<file path="config.mk">
export PLATFORM = asap7
export DESIGN_NAME = muldiv_divider_flat
export DESIGN_NICKNAME = d
export VERILOG_FILES = /design/src/rtl/riscv_pkg.sv /design/src/rtl/muldiv_divider_if.sv /design/src/rtl/div_step.sv /design/src/rtl/muldiv_divider.sv /design/src/flat_wrapper.sv
export SDC_FILE = /design/constraint.sdc
export NUM_CORES = 1
export LEC_CHECK = 0
export BUFFER_PORTS_ARGS = -buffer_cell BUFx2_ASAP7_75t_R
export CORE_MARGIN = 3
export CORE_UTILIZATION = 40
export CORNER = BC
export DETAILED_ROUTE_END_ITERATION = 10
export GPL_TIMING_DRIVEN = 1
export PLACE_DENSITY_LB_ADDON = 0.05
export RECOVER_POWER = 100
export SLEW_MARGIN = 10
export SYNTH_ARGS = -nofsm -noshare
export SYNTH_HDL_FRONTEND = slang
export SYNTH_SLANG_ARGS = --single-unit
</file>
<file path="constraint.sdc">
# times in ps, capacitances in fF
create_clock -name clk -period 317 [get_ports clk]
set_input_delay 0 -clock clk [delete_from_list [all_inputs] [get_ports clk]]
set_output_delay 0 -clock clk [all_outputs]
set_load 3 [all_outputs]
</file>
<file path="src/rtl/riscv_pkg.sv">
// Shared RV32 execute-stage definitions: datapath width, divider op encodings
// and the divider state enum.
package riscv_pkg;

    localparam int XLEN_DEFAULT = 32;

    localparam logic [1:0] DIV_OP_DIV  = 2'b00;
    localparam logic [1:0] DIV_OP_DIVU = 2'b01;
    localparam logic [1:0] DIV_OP_REM  = 2'b10;
    localparam logic [1:0] DIV_OP_REMU = 2'b11;

    typedef enum logic [1:0] {
        IDLE = 2'b00,
        CALC = 2'b01,
        FIX  = 2'b10,
        DONE = 2'b11
    } div_state_e;

endpackage

</file>
<file path="src/rtl/muldiv_divider_if.sv">
// Start/busy/done handshake between the execute-stage controller (master)
// and the multi-cycle divider (slave).
interface muldiv_divider_if #(
    parameter int XLEN = riscv_pkg::XLEN_DEFAULT
);
    logic            start;
    logic [1:0]      DivOp;
    logic [XLEN-1:0] A;
    logic [XLEN-1:0] B;
    logic            busy;
    logic            done;
    logic [XLEN-1:0] Result;
    logic            isZero;

    modport master (
        output start, DivOp, A, B,
        input  busy, done, Result, isZero
    );

    modport slave (
        input  start, DivOp, A, B,
        output busy, done, Result, isZero
    );
endinterface

</file>
<file path="src/rtl/div_step.sv">
// One restoring-division iteration: shift {rem, quo} left and conditionally
// subtract the divisor, setting the new quotient bit.
module div_step #(
    parameter int XLEN = riscv_pkg::XLEN_DEFAULT
) (
    input  logic [XLEN-1:0] rem,
    input  logic [XLEN-1:0] quo,
    input  logic [XLEN-1:0] divisor,
    output logic [XLEN-1:0] rem_next,
    output logic [XLEN-1:0] quo_next
);
    logic [XLEN:0] shifted;
    logic [XLEN:0] diff;

    always_comb begin
        shifted = {rem, quo[XLEN-1]};
        diff    = shifted - {1'b0, divisor};
        // The borrow out of the (XLEN+1)-bit subtract is the "shifted < divisor" compare.
        if (!diff[XLEN]) begin
            rem_next = diff[XLEN-1:0];
            quo_next = {quo[XLEN-2:0], 1'b1};
        end else begin
            rem_next = shifted[XLEN-1:0];
            quo_next = {quo[XLEN-2:0], 1'b0};
        end
    end
endmodule

</file>
<file path="src/rtl/muldiv_divider.sv">
// Multi-cycle RV32M DIV/DIVU/REM/REMU unit: magnitude restoring division with
// sign fix-up, plus a one-cycle path for divide-by-zero and signed overflow.
module muldiv_divider #(
    parameter int XLEN = riscv_pkg::XLEN_DEFAULT
) (
    input  logic             clk,
    input  logic             rst_n,
    muldiv_divider_if.slave  bus
);
    import riscv_pkg::*;

    localparam int              CW       = $clog2(XLEN);
    localparam logic [XLEN-1:0] ALL_ONES = '1;
    localparam logic [XLEN-1:0] INT_MIN  = {1'b1, {(XLEN-1){1'b0}}};
    localparam logic [CW-1:0]   LAST     = CW'(XLEN-1);

    div_state_e      state_q, state_d;
    logic [XLEN-1:0] rem_q, rem_d, quo_q, quo_d, dvsr_q, dvsr_d;
    logic [XLEN-1:0] result_q, result_d;
    logic [CW-1:0]   cnt_q, cnt_d;
    logic [1:0]      op_q, op_d;
    logic            qneg_q, qneg_d, rneg_q, rneg_d;
    logic            busy_q, busy_d, done_q, done_d;

    logic [XLEN-1:0] step_rem, step_quo;
    logic [XLEN-1:0] a_abs, b_abs;
    logic            accept, is_signed, a_neg, b_neg;

    div_step #(.XLEN(XLEN)) u_step (
        .rem      (rem_q),
        .quo      (quo_q),
        .divisor  (dvsr_q),
        .rem_next (step_rem),
        .quo_next (step_quo)
    );

    always_comb begin
        accept    = bus.start && (state_q == IDLE || state_q == DONE);
        is_signed = ~bus.DivOp[0];
        a_neg     = is_signed & bus.A[XLEN-1];
        b_neg     = is_signed & bus.B[XLEN-1];
        a_abs     = a_neg ? -bus.A : bus.A;
        b_abs     = b_neg ? -bus.B : bus.B;
    end

    always_comb begin
        state_d  = state_q;
        rem_d    = rem_q;
        quo_d    = quo_q;
        dvsr_d   = dvsr_q;
        result_d = result_q;
        cnt_d    = cnt_q;
        op_d     = op_q;
        qneg_d   = qneg_q;
        rneg_d   = rneg_q;
        busy_d   = busy_q;
        done_d   = 1'b0;

        case (state_q)
            IDLE, DONE: begin
                state_d = IDLE;
                if (accept) begin
                    op_d   = bus.DivOp;
                    qneg_d = a_neg ^ b_neg;
                    rneg_d = a_neg;
                    if (bus.B == '0) begin
                        result_d = bus.DivOp[1] ? bus.A : ALL_ONES;
                        state_d  = DONE;
                        done_d   = 1'b1;
                    end else if (is_signed && bus.A == INT_MIN && bus.B == ALL_ONES) begin
                        result_d = bus.DivOp[1] ? '0 : INT_MIN;
                        state_d  = DONE;
                        done_d   = 1'b1;
                    end else begin
                        rem_d   = '0;
                        quo_d   = a_abs;
                        dvsr_d  = b_abs;
                        cnt_d   = '0;
                        busy_d  = 1'b1;
                        state_d = CALC;
                    end
                end
            end
            CALC: begin
                rem_d = step_rem;
                quo_d = step_quo;
                cnt_d = cnt_q + 1'b1;
                if (cnt_q == LAST) state_d = FIX;
            end
            FIX: begin
                case (op_q)
                    DIV_OP_DIV:  result_d = qneg_q ? -quo_q : quo_q;
                    DIV_OP_DIVU: result_d = quo_q;
                    DIV_OP_REM:  result_d = rneg_q ? -rem_q : rem_q;
                    default:     result_d = rem_q;
                endcase
                busy_d  = 1'b0;
                done_d  = 1'b1;
                state_d = DONE;
            end
            default: state_d = IDLE;
        endcase
    end

    always_ff @(posedge clk or negedge rst_n) begin
        if (!rst_n) begin
            state_q  <= IDLE;
            rem_q    <= '0;
            quo_q    <= '0;
            dvsr_q   <= '0;
            result_q <= '0;
            cnt_q    <= '0;
            op_q     <= '0;
            qneg_q   <= 1'b0;
            rneg_q   <= 1'b0;
            busy_q   <= 1'b0;
            done_q   <= 1'b0;
        end else begin
            state_q  <= state_d;
            rem_q    <= rem_d;
            quo_q    <= quo_d;
            dvsr_q   <= dvsr_d;
            result_q <= result_d;
            cnt_q    <= cnt_d;
            op_q     <= op_d;
            qneg_q   <= qneg_d;
            rneg_q   <= rneg_d;
            busy_q   <= busy_d;
            done_q   <= done_d;
        end
    end

    assign bus.busy   = busy_q;
    assign bus.done   = done_q;
    assign bus.Result = result_q;
    assign bus.isZero = (result_q == '0);
endmodule

</file>
<file path="src/flat_wrapper.sv">
// flat-port wrapper written by rule: the top's interface ports become plain ports
module muldiv_divider_flat import riscv_pkg::*;
#(
    parameter int XLEN = riscv_pkg::XLEN_DEFAULT
)
  (clk, rst_n, bus_start, bus_DivOp, bus_A, bus_B, bus_busy, bus_done, bus_Result, bus_isZero);
  muldiv_divider_if #(.XLEN(XLEN)) bus_i ();
  input  logic clk;
  input  logic rst_n;
  input wire logic [$bits(bus_i.start)-1:0] bus_start;
  input wire logic [$bits(bus_i.DivOp)-1:0] bus_DivOp;
  input wire logic [$bits(bus_i.A)-1:0] bus_A;
  input wire logic [$bits(bus_i.B)-1:0] bus_B;
  output wire logic [$bits(bus_i.busy)-1:0] bus_busy;
  output wire logic [$bits(bus_i.done)-1:0] bus_done;
  output wire logic [$bits(bus_i.Result)-1:0] bus_Result;
  output wire logic [$bits(bus_i.isZero)-1:0] bus_isZero;
  assign bus_i.start = bus_start;
  assign bus_i.DivOp = bus_DivOp;
  assign bus_i.A = bus_A;
  assign bus_i.B = bus_B;
  assign bus_busy = bus_i.busy;
  assign bus_done = bus_i.done;
  assign bus_Result = bus_i.Result;
  assign bus_isZero = bus_i.isZero;
  muldiv_divider #(.XLEN(XLEN)) u_core (.clk(clk), .rst_n(rst_n), .bus(bus_i));
endmodule
</file>
==> results of run 1 <==
[worst register-to-register path: cells and delay by family (launching register included)]
| kind | cells | stage delay (ps) |
|---|---|---|
| adder cells (fa/ha/maj) | 3 | 55 |
| AO/OA/AOI/OAI | 4 | 85 |
| buffers and inverters | 3 | 47 |
| flip-flops | 1 | 52 |
| AND/OR/NAND/NOR | 2 | 42 |
| XOR/XNOR | 1 | 32 |
[state kept, by name, indices dropped and copies added, names as in the netlist, 2 cells and up]
register           flops
u_core.bus.Result     32
u_core.op_q            2
u_core.cnt_q           5
u_core.quo_q          32
u_core.dvsr_q         32
u_core.rem_q          32
u_core.state_q         2
[final timing paths]
kind | start | endpoint | slack, ps | depth (start not counted)
setup / recovery | u_core.quo_q[31]$_DFFE_PN0P_ | u_core.rem_q[2]$_DFFE_PN0P_ | -3 | 13
hold reg to reg | u_core.bus.Result[23]$_DFFE_PN0P_ | u_core.bus.Result[23]$_DFFE_PN0P_ | 42 | 1
min in group asynchronous | rst_n | u_core.bus.Result[4]$_DFFE_PN0P_ | 17 | 6
setup reg to reg | u_core.quo_q[31]$_DFFE_PN0P_ | u_core.rem_q[2]$_DFFE_PN0P_ | -3 | 13
hold / removal | bus_A[20] | u_core.quo_q[20]$_DFFE_PN0P_ | 6 | 6
max in group asynchronous | rst_n | u_core.bus.busy$_DFFE_PN0P_ | 241 | 6
[layout by cell type (no fill, tap or decap), drive strengths merged, types with 8 or more instances in the layout]
cell type and count:
AOI21 41, XNOR2 109, XOR2 32, NAND2 112, OR2 35, MAJ 10
NOR2 30, INV 134, AO221 42, AND3 55, AO32 41, AND2 97
OR3 87, AO22 14, OR4 33, OR5 8, DFFASRHQN 141, OA21 98
AO21 136, OAI21 43, BUF 482, AND5 23, TIEHI 141, AND4 27
OA211 90
[timing repair]
| action | in CTS | in global routing |
|---|---|---|
| pin swaps | 3 | 15 |
| cloned | 3 | 0 |
| gates resized for setup | 9 | 5 |
| setup buffers | 2 | 0 |
| hold buffers | 213 | 0 |
| setup endpoints to repair | 24 | 32 |
| hold endpoints to repair | 174 | 0 |
[cell type report]
type,count,area [sq um],area share
well taps,162,4.72,0.0192
flip-flops and latches,141,53.5,0.217
inverters,123,5.39,0.0219
multi-input cells,1206,132,0.538
repair buffers,461,36.7,0.149
clock inverters,11,0.962,0.00391
tie cells,141,6.17,0.0251
clock buffers,21,6.18,0.0251
[kinds of logic after synthesis]
group	Yosys count	synth area share
DFF	141	0.267
xor gates and xnor gates	141	0.113
AOI/OAI and AO/OA	536	0.301
buffers and inverters	241	0.0706
and+or+nand+nor	518	0.241
other	1	0.000219
adders and majority gates	11	0.00758
[power breakdown]
group | internal (mW) | total [mW] | switching (mW)
sequential | 1.16 | 1.52 | 0.357
clock | 0.579 | 0.922 | 0.343
combinational | 3.20 | 6.08 | 2.88
total | 4.95 | 8.52 | 3.58
[per-layer routing]
layer,vias up,GRT usage,wire length (um)
M1,6620,-,-
M2,9977,0.216,2510
M3,993,0.174,2880
M4,50,0.0257,591
M5,0,0.0162,85
M6,0,0,0
M7,-,0,0
==> flow_metrics.env, run 1 <==
export IMPL_dp_cells=2016
export IMPL_min_path_type="input pin to flop"
export IMPL_synth_ff_type="DFFASRHQNx1"
export IMPL_chipHeight_um=28.4
export IMPL_fin_crit_ps=320
export IMPL_fin_worst_skew_ps=4.72
export IMPL_place_ws_ps=-2.66
export IMPL_grt_pass1_vias=15300
export IMPL_period_share=1.01
export IMPL_arrival_ps=374
export IMPL_yosys_warnings=1
export IMPL_fin_cells=2266
export IMPL_worst_path_buf_inv=3
export IMPL_place_area_sq_um=223
export IMPL_max_stage_delay_ps=52
export IMPL_area_growth_pct=23.0
export IMPL_final_area_sq_um=246
export IMPL_worst_hold_slack_ps=5.91
export IMPL_syn_inst=1589
export IMPL_power_mw=8.52
export IMPL_maxCapViolCount=0
export IMPL_final_core_util=0.504
export IMPL_cts_tree="built"
export IMPL_yosys_top_cells_count="DFFASRHQNx1, AO21x1, INVx1"
export IMPL_drtAntennaViolNets=0
export IMPL_timing_final_ws_setup_ps=-2.79
export IMPL_design_die_area_sq_um=804
export IMPL_num_vias=17600
export IMPL_cp_end_kind="flop"
export IMPL_synth_top_area_frac=0.267
export IMPL_ir_worst_vdd_mv=10.3
export IMPL_dr_pass1_iters=4
export IMPL_port_buffers=103
export IMPL_ys_async_sr_fraction=1.00
export IMPL_htreeDepth=4
export IMPL_io_pins=104
export IMPL_start_util=0.410
export IMPL_wirelength_mm=6.07
export IMPL_cp_required_ps=371
export IMPL_crit_slowest_cell="DFFASRHQNx1"
export IMPL_grt_pass1_wl_mm=8.94
export IMPL_path_cells="NAND2x1, FAx1, INVx1, MAJx2, MAJx2, AO21x2, AO211x2, AO211x2, XNOR2x2, BUFx6f, BUFx12f, OR3x1, AO32x1"
export IMPL_hold_viol=0
export IMPL_grt_max_degree=67
export IMPL_crit_fanout=7
export IMPL_p_leak_nw=150
export IMPL_tightest_slew_ps=197
export IMPL_critPathTopFamily="compound AO/OA/AOI/OAI gates"
export IMPL_synth_area_leaders="DFFASRHQNx1, XNOR2x2, AO21x1, OA211x2, OA21x2"
export IMPL_nFillCells=2732
export IMPL_synth_area_per_cell_sq_um=0.126
export IMPL_final_setup_tns_ps=-29.5
export IMPL_clkTransAtPathRegs_ps=10
export IMPL_drc_errors=0
export IMPL_slew_viol_final=0
export IMPL_drive_above_1_share=0.467
export IMPL_place_detailed_hpwl_mm=4.73
export IMPL_synth_top_cell_by_area="DFFASRHQNx1"
export IMPL_synth_seq_cells=141
export IMPL_wl_per_cell_um=2.68
export IMPL_core_area_sq_um=488
export IMPL_synth_yosys_seq_area_share=0.267
export IMPL_dieWidth_um=28.4
export IMPL_violations="negative setup slack"
export IMPL_cp_start_kind="flop"
export IMPL_max_slew_margin=0.383
export IMPL_track_usage=0.0890
export IMPL_rsz0062_at_grt="yes"
export IMPL_yosysMostFrequentCell="DFFASRHQNx1"
export IMPL_clk_latency_ps=62
export IMPL_insertedDiodeCount=0
export IMPL_syn_area_sq_um=200
export IMPL_outcome="finished, violations left"
export IMPL_place_congestion=0.598
export IMPL_powerDensity_mw_per_mm2=34700
export IMPL_ctsRootBufferMaster="BUFx8"
export IMPL_rows=81
export IMPL_cts_buffers=17
export IMPL_grt_overflow_total=0
export IMPL_drt_iter0_drc=570
export IMPL_finalNetCount=2161
export IMPL_viasPerCell=7.78
export IMPL_setup_viol=14
export IMPL_ys_types=42
export IMPL_cts_buffer_depth=2
export IMPL_fmax_mhz=3130
export IMPL_cts_sinks=141
export IMPL_timing_worst_setup_path_type="flop to flop"
No activity file was read; power rests on OpenSTA's default activity.
==> run 2: changes to the inputs <==
--- a/config.mk
+++ b/config.mk
@@ -5,7 +5,7 @@
 export SDC_FILE = /design/constraint.sdc
 export NUM_CORES = 1
 export LEC_CHECK = 0
-export BUFFER_PORTS_ARGS = -buffer_cell BUFx2_ASAP7_75t_R
+export BUFFER_PORTS_ARGS = -buffer_cell BUFx4_ASAP7_75t_R
 export CORE_MARGIN = 3
 export CORE_UTILIZATION = 40
 export CORNER = BC
==> flow_metrics.env, run 2 (synthesis gave the netlist of run 1 again) <==
export IMPL_outcome="finished, violations left"
export IMPL_violations="negative setup slack"
export IMPL_place_ws_ps=2.24
export IMPL_design_die_area_sq_um=804
export IMPL_drive_above_1_share=0.456
export IMPL_slew_viol_final=0
export IMPL_fin_crit_ps=318
export IMPL_rows=81
export IMPL_cts_buffer_depth=2
export IMPL_setup_viol=1
export IMPL_critPathTopFamily="compound AO/OA/AOI/OAI gates"
export IMPL_area_growth_pct=22.8
export IMPL_viasPerCell=7.83
export IMPL_power_mw=8.39
export IMPL_final_area_sq_um=245
export IMPL_start_util=0.410
export IMPL_port_buffers=103
export IMPL_wl_per_cell_um=2.70
export IMPL_cts_tree="built"
export IMPL_track_usage=0.0885
export IMPL_htreeDepth=4
export IMPL_cp_start_kind="flop"
export IMPL_p_leak_nw=151
export IMPL_drt_iter0_drc=578
export IMPL_wirelength_mm=6.02
export IMPL_arrival_ps=363
export IMPL_fmax_mhz=3150
export IMPL_grt_pass1_wl_mm=8.91
export IMPL_worst_hold_slack_ps=6.04
export IMPL_chipHeight_um=28.4
export IMPL_layout_commonest_cell="BUFx2"
export IMPL_grt_overflow_total=0
export IMPL_period_share=1.00
export IMPL_regArea_sq_um=53.5
export IMPL_drc_errors=0
export IMPL_tightest_slew_ps=237
export IMPL_cts_sinks=141
export IMPL_insertedDiodeCount=0
export IMPL_cp_required_ps=362
export IMPL_max_stage_delay_ps=42
export IMPL_max_slew_margin=0.259
export IMPL_cts_buffers=17
export IMPL_multiInputGateArea_sq_um=132
export IMPL_worst_path_buf_inv=3
export IMPL_place_detailed_hpwl_mm=4.68
export IMPL_fin_worst_skew_ps=5.62
export IMPL_rsz0062_at_grt="yes"
export IMPL_ctsRootBufferMaster="BUFx8"
export IMPL_place_area_sq_um=225
export IMPL_timing_worst_setup_path_type="flop to flop"
export IMPL_clkTransAtPathRegs_ps=11
export IMPL_core_area_sq_um=488
export IMPL_cp_end_kind="flop"
export IMPL_timing_final_ws_setup_ps=-0.803
export IMPL_min_path_type="input pin to flop"
export IMPL_powerDensity_mw_per_mm2=34200
export IMPL_ir_worst_vdd_mv=11.3
export IMPL_nFillCells=2697
export IMPL_maxCapViolCount=0
export IMPL_num_vias=17400
export IMPL_crit_fanout=21
export IMPL_finalNetCount=2122
export IMPL_dr_pass1_iters=4
export IMPL_dieWidth_um=28.4
export IMPL_crit_slowest_cell="DFFASRHQNx1"
export IMPL_drtAntennaViolNets=0
export IMPL_path_cells="INVx1, NAND2x1, FAx1, INVx1, MAJx2, MAJx2, AO21x2, AO211x2, AO211x2, XNOR2x2, BUFx12f, OR4x1, NAND2x1"
export IMPL_grt_pass1_vias=15300
export IMPL_place_congestion=0.596
export IMPL_hold_viol=0
export IMPL_grt_max_degree=67
export IMPL_io_pins=104
export IMPL_clk_latency_ps=63
export IMPL_layout_common_cells="BUFx2, DFFASRHQNx1, TIEHIx1"
==> run 2: cell types whose count changed in the layout (fill, tap and decap cells not counted), sizes merged <==
cell	change
BUF	-36
INV	-3
==> run 2: worst reg2reg max path: stages, from the launching register on <==
cell         delay [ps]
DFFASRHQNx1          42
INVx1                11
NAND2x1              14
FAx1                 18
INVx1                12
MAJx2                19
MAJx2                18
AO21x2               20
AO211x2              26
AO211x2              22
XNOR2x2              34
BUFx12f              19
OR4x1                37
NAND2x1              11
==> run 2: final cells by class <==
cell class | instances | share of cell area
Sequential cell | 141 | 0.218
Tap cell | 162 | 0.0192
Multi-Input combinational cell | 1206 | 0.539
Tie cell | 141 | 0.0251
Clock inverter | 8 | 0.00255
Inverter | 123 | 0.0220
Clock buffer | 24 | 0.0269
Timing Repair Buffer | 422 | 0.148
==> run 2: what timing repair did <==
item,in CTS,in global routing
endpoints found under the hold margin,203,0
pin swaps,1,11
hold buffers,186,0
gates resized for setup,2,1
setup buffers,0,2
cloned,0,0
setup endpoints to repair,6,24
==> run 2: metal layers <==
layer	vias to the layer above	track usage	routed length [um]
M6	0	0	0
M1	6542	-	-
M4	62	0.0276	568
M7	-	0	0
M3	919	0.172	2820
M5	0	0.0179	113
M2	9913	0.213	2520
==> run 2: power breakdown <==
| part | internal [mW] | leakage [nW] | switching (mW) |
|---|---|---|---|
| registers | 1.17 | 16.4 | 0.364 |
| clock network | 0.604 | 7.00 | 0.325 |
| logic | 3.11 | 127 | 2.82 |
| total | 4.88 | 151 | 3.51 |
==> run 2: path summary, 6_finish.rpt <==
path	from	to	slack, ps	cells past startpoint
min reg2reg	u_core.bus.Result[23]$_DFFE_PN0P_	u_core.bus.Result[23]$_DFFE_PN0P_	42	1
max reg2reg	u_core.dvsr_q[0]$_DFFE_PN0P_	u_core.rem_q[28]$_DFFE_PN0P_	-0.8	13
max	u_core.dvsr_q[0]$_DFFE_PN0P_	u_core.rem_q[28]$_DFFE_PN0P_	-0.8	13
max in group asynchronous	rst_n	u_core.quo_q[24]$_DFFE_PN0P_	177	6
min in group asynchronous	rst_n	u_core.rem_q[23]$_DFFE_PN0P_	17	6
min	bus_DivOp[0]	u_core.dvsr_q[31]$_DFFE_PN0P_	6	5
==> run 2: per-stage QoR <==
step	utilization	setup TNS, ps	cells
after detailed placement	0.461	0	2007
final	0.503	-0.803	2227
after CTS	0.504	-0.0872	2225
after floorplan	-	-0.753	1729
after global placement	0.461	0	2007
after global routing	0.503	-51.4	2227
==> run 3: changes to the inputs <==
--- a/config.mk
+++ b/config.mk
@@ -13,6 +13,7 @@
 export GPL_TIMING_DRIVEN = 1
 export PLACE_DENSITY_LB_ADDON = 0.05
 export RECOVER_POWER = 100
+export SKIP_LAST_GASP = 1
 export SLEW_MARGIN = 10
 export SYNTH_ARGS = -nofsm -noshare
 export SYNTH_HDL_FRONTEND = slang
==> constraint.sdc (replaced) <==
# times in ps, capacitances in fF
create_clock -name clk -period 317 [get_ports clk]
set_input_delay 0 -clock clk [delete_from_list [all_inputs] [get_ports clk]]
set_output_delay 0 -clock clk [all_outputs]
set_load 0.5 [all_outputs]
==> flow_metrics.env, run 3 (synthesis gave the netlist of run 1 again) <==
export IMPL_whs_path_depth=5
export IMPL_num_vias=17400
export IMPL_hold_start="bus_DivOp[0]"
export IMPL_port_buffers=103
export IMPL_io_pins=104
export IMPL_insertedDiodeCount=0
export IMPL_cts_sinks=141
export IMPL_outcome="finished, violations left"
export IMPL_arrival_ps=363
export IMPL_p_leak_nw=151
export IMPL_powerDensity_mw_per_mm2=34000
export IMPL_crit_path_start="u_core.dvsr_q[0]$_DFFE_PN0P_"
export IMPL_finalNetCount=2122
export IMPL_multiInputGateArea_sq_um=132
export IMPL_grt_max_degree=67
export IMPL_layout_common_cells="BUFx2, DFFASRHQNx1, TIEHIx1"
export IMPL_tightest_slew_ps=232
export IMPL_cts_buffers=17
export IMPL_crit_fanout=21
export IMPL_regArea_sq_um=53.5
export IMPL_reg2reg_depth=13
export IMPL_max_slew_margin=0.274
export IMPL_ctsRootBufferMaster="BUFx8"
export IMPL_rows=81
export IMPL_fin_worst_skew_ps=5.38
export IMPL_rsz0062_at_grt="yes"
export IMPL_period_share=1.00
export IMPL_violations="negative setup slack"
export IMPL_cts_buffer_depth=2
export IMPL_timing_worst_setup_path_type="flop to flop"
export IMPL_cp_required_ps=362
export IMPL_timing_final_ws_setup_ps=-1.50
export IMPL_worst_hold_slack_ps=5.98
export IMPL_ir_worst_vdd_mv=11.2
export IMPL_start_util=0.410
export IMPL_drtAntennaViolNets=0
export IMPL_grt_use_m2=0.213
export IMPL_drive_above_1_share=0.456
export IMPL_design_die_area_sq_um=804
export IMPL_place_detailed_hpwl_mm=4.68
export IMPL_hold_viol=0
export IMPL_area_growth_pct=22.8
export IMPL_place_congestion=0.596
export IMPL_dp_cells=2007
export IMPL_top_usage_layer="M2"
export IMPL_dieWidth_um=28.4
export IMPL_cp_start_kind="flop"
export IMPL_nFillCells=2697
export IMPL_final_setup_tns_ps=-2.07
export IMPL_clk_latency_ps=62
export IMPL_wl_per_cell_um=2.70
export IMPL_fin_cells=2227
export IMPL_rrSetupSlack_ps=-2
export IMPL_min_path_type="input pin to flop"
export IMPL_setup_viol=2
export IMPL_drt_iter0_drc=540
export IMPL_grt_overflow_total=0
export IMPL_cp_end_kind="flop"
export IMPL_viasPerCell=7.83
export IMPL_grt_pass1_vias=15300
export IMPL_final_core_util=0.503
export IMPL_drc_errors=0
export IMPL_fmax_mhz=3140
export IMPL_r2r_start="u_core.dvsr_q[0]$_DFFE_PN0P_"
export IMPL_fin_crit_ps=319
export IMPL_htreeDepth=4
export IMPL_track_usage=0.0885
export IMPL_core_area_sq_um=488
export IMPL_grt_pass1_wl_mm=8.91
export IMPL_clkTransAtPathRegs_ps=11
export IMPL_chipHeight_um=28.4
export IMPL_cts_tree="built"
export IMPL_maxCapViolCount=0
export IMPL_m4_usage=0.0276
export IMPL_wirelength_mm=6.02
export IMPL_layout_commonest_cell="BUFx2"
export IMPL_min_to="u_core.dvsr_q[31]$_DFFE_PN0P_"
export IMPL_r2r_end="u_core.rem_q[28]$_DFFE_PN0P_"
export IMPL_slew_viol_final=0
export IMPL_dr_pass1_iters=4
export IMPL_use_m3=0.172
==> run 3: cell counts in the layout (fill, tap and decap cells not counted) <==
Identical to the previous run, type by type.
==> run 3: where the power goes <==
group / total (mW) / switching [mW] / internal, mW
Clock: 0.929 / 0.325 / 0.604
Combinational: 5.89 / 2.77 / 3.11
Sequential: 1.53 / 0.364 / 1.17
==> run 3: layout make-up <==
| type | count | area share |
|---|---|---|
| Multi-Input combinational cell | 1206 | 0.539 |
| Sequential cell | 141 | 0.218 |
| Timing Repair Buffer | 422 | 0.148 |
| Clock buffer | 24 | 0.0269 |
| Tie cell | 141 | 0.0251 |
| Inverter | 123 | 0.0220 |
| Tap cell | 162 | 0.0192 |
| Clock inverter | 8 | 0.00255 |
==> run 3: routing by layer <==
layer,up-vias,wire (um)
M1,6542,-
M2,9951,2520
M3,894,2830
M4,52,568
M5,0,111
M6,0,0
M7,-,0
==> run 3: worst max-delay path by stage <==
| stage | slack, ps | endpoint | cells past startpoint |
|---|---|---|---|
| 4_1_cts | -0.09 | u_core.rem_q[4]$_DFFE_PN0P_ | 13 |
| 3_3_place_gp | 4 | u_core.quo_q[31]$_DFFE_PN0P_ | 10 |
| 3_5_place_dp | 2 | u_core.rem_q[28]$_DFFE_PN0P_ | 13 |
| 5_1_grt | -7 | u_core.rem_q[28]$_DFFE_PN0P_ | 13 |
| 2_1_floorplan | -0.2 | u_core.rem_q[8]$_DFFE_PN0P_ | 13 |
| 6_report | -2 | u_core.rem_q[28]$_DFFE_PN0P_ | 13 |
==> run 3: critical path: stages (launching register included) <==
cell and delay [ps]:
DFFASRHQNx1 42, INVx1 11, NAND2x1 13, FAx1 18
INVx1 12, MAJx2 19, MAJx2 18, AO21x2 20
AO211x2 25, AO211x2 22, XNOR2x2 33, BUFx12f 19
OR4x1 30, NAND2x1 10
==> run 3: what timing repair did <==
item,4_1_cts,5_1_grt
endpoints found under the setup margin,6,24
hold buffers,186,0
hold endpoints to repair,203,0
setup buffers,0,2
resized for setup,2,1
gates cloned,0,0
pin swaps,1,1
==> run 3: metrics by stage <==
step,setup WS (ps),instance area (sq um),power [mW]
2_1_floorplan,-0.170,206,6.35
3_3_place_gp,3.95,225,7.27
3_5_place_dp,2.24,225,7.30
4_1_cts,-0.0872,246,8.34
5_1_grt,-7.21,245,8.64
6_report,-1.50,245,8.34
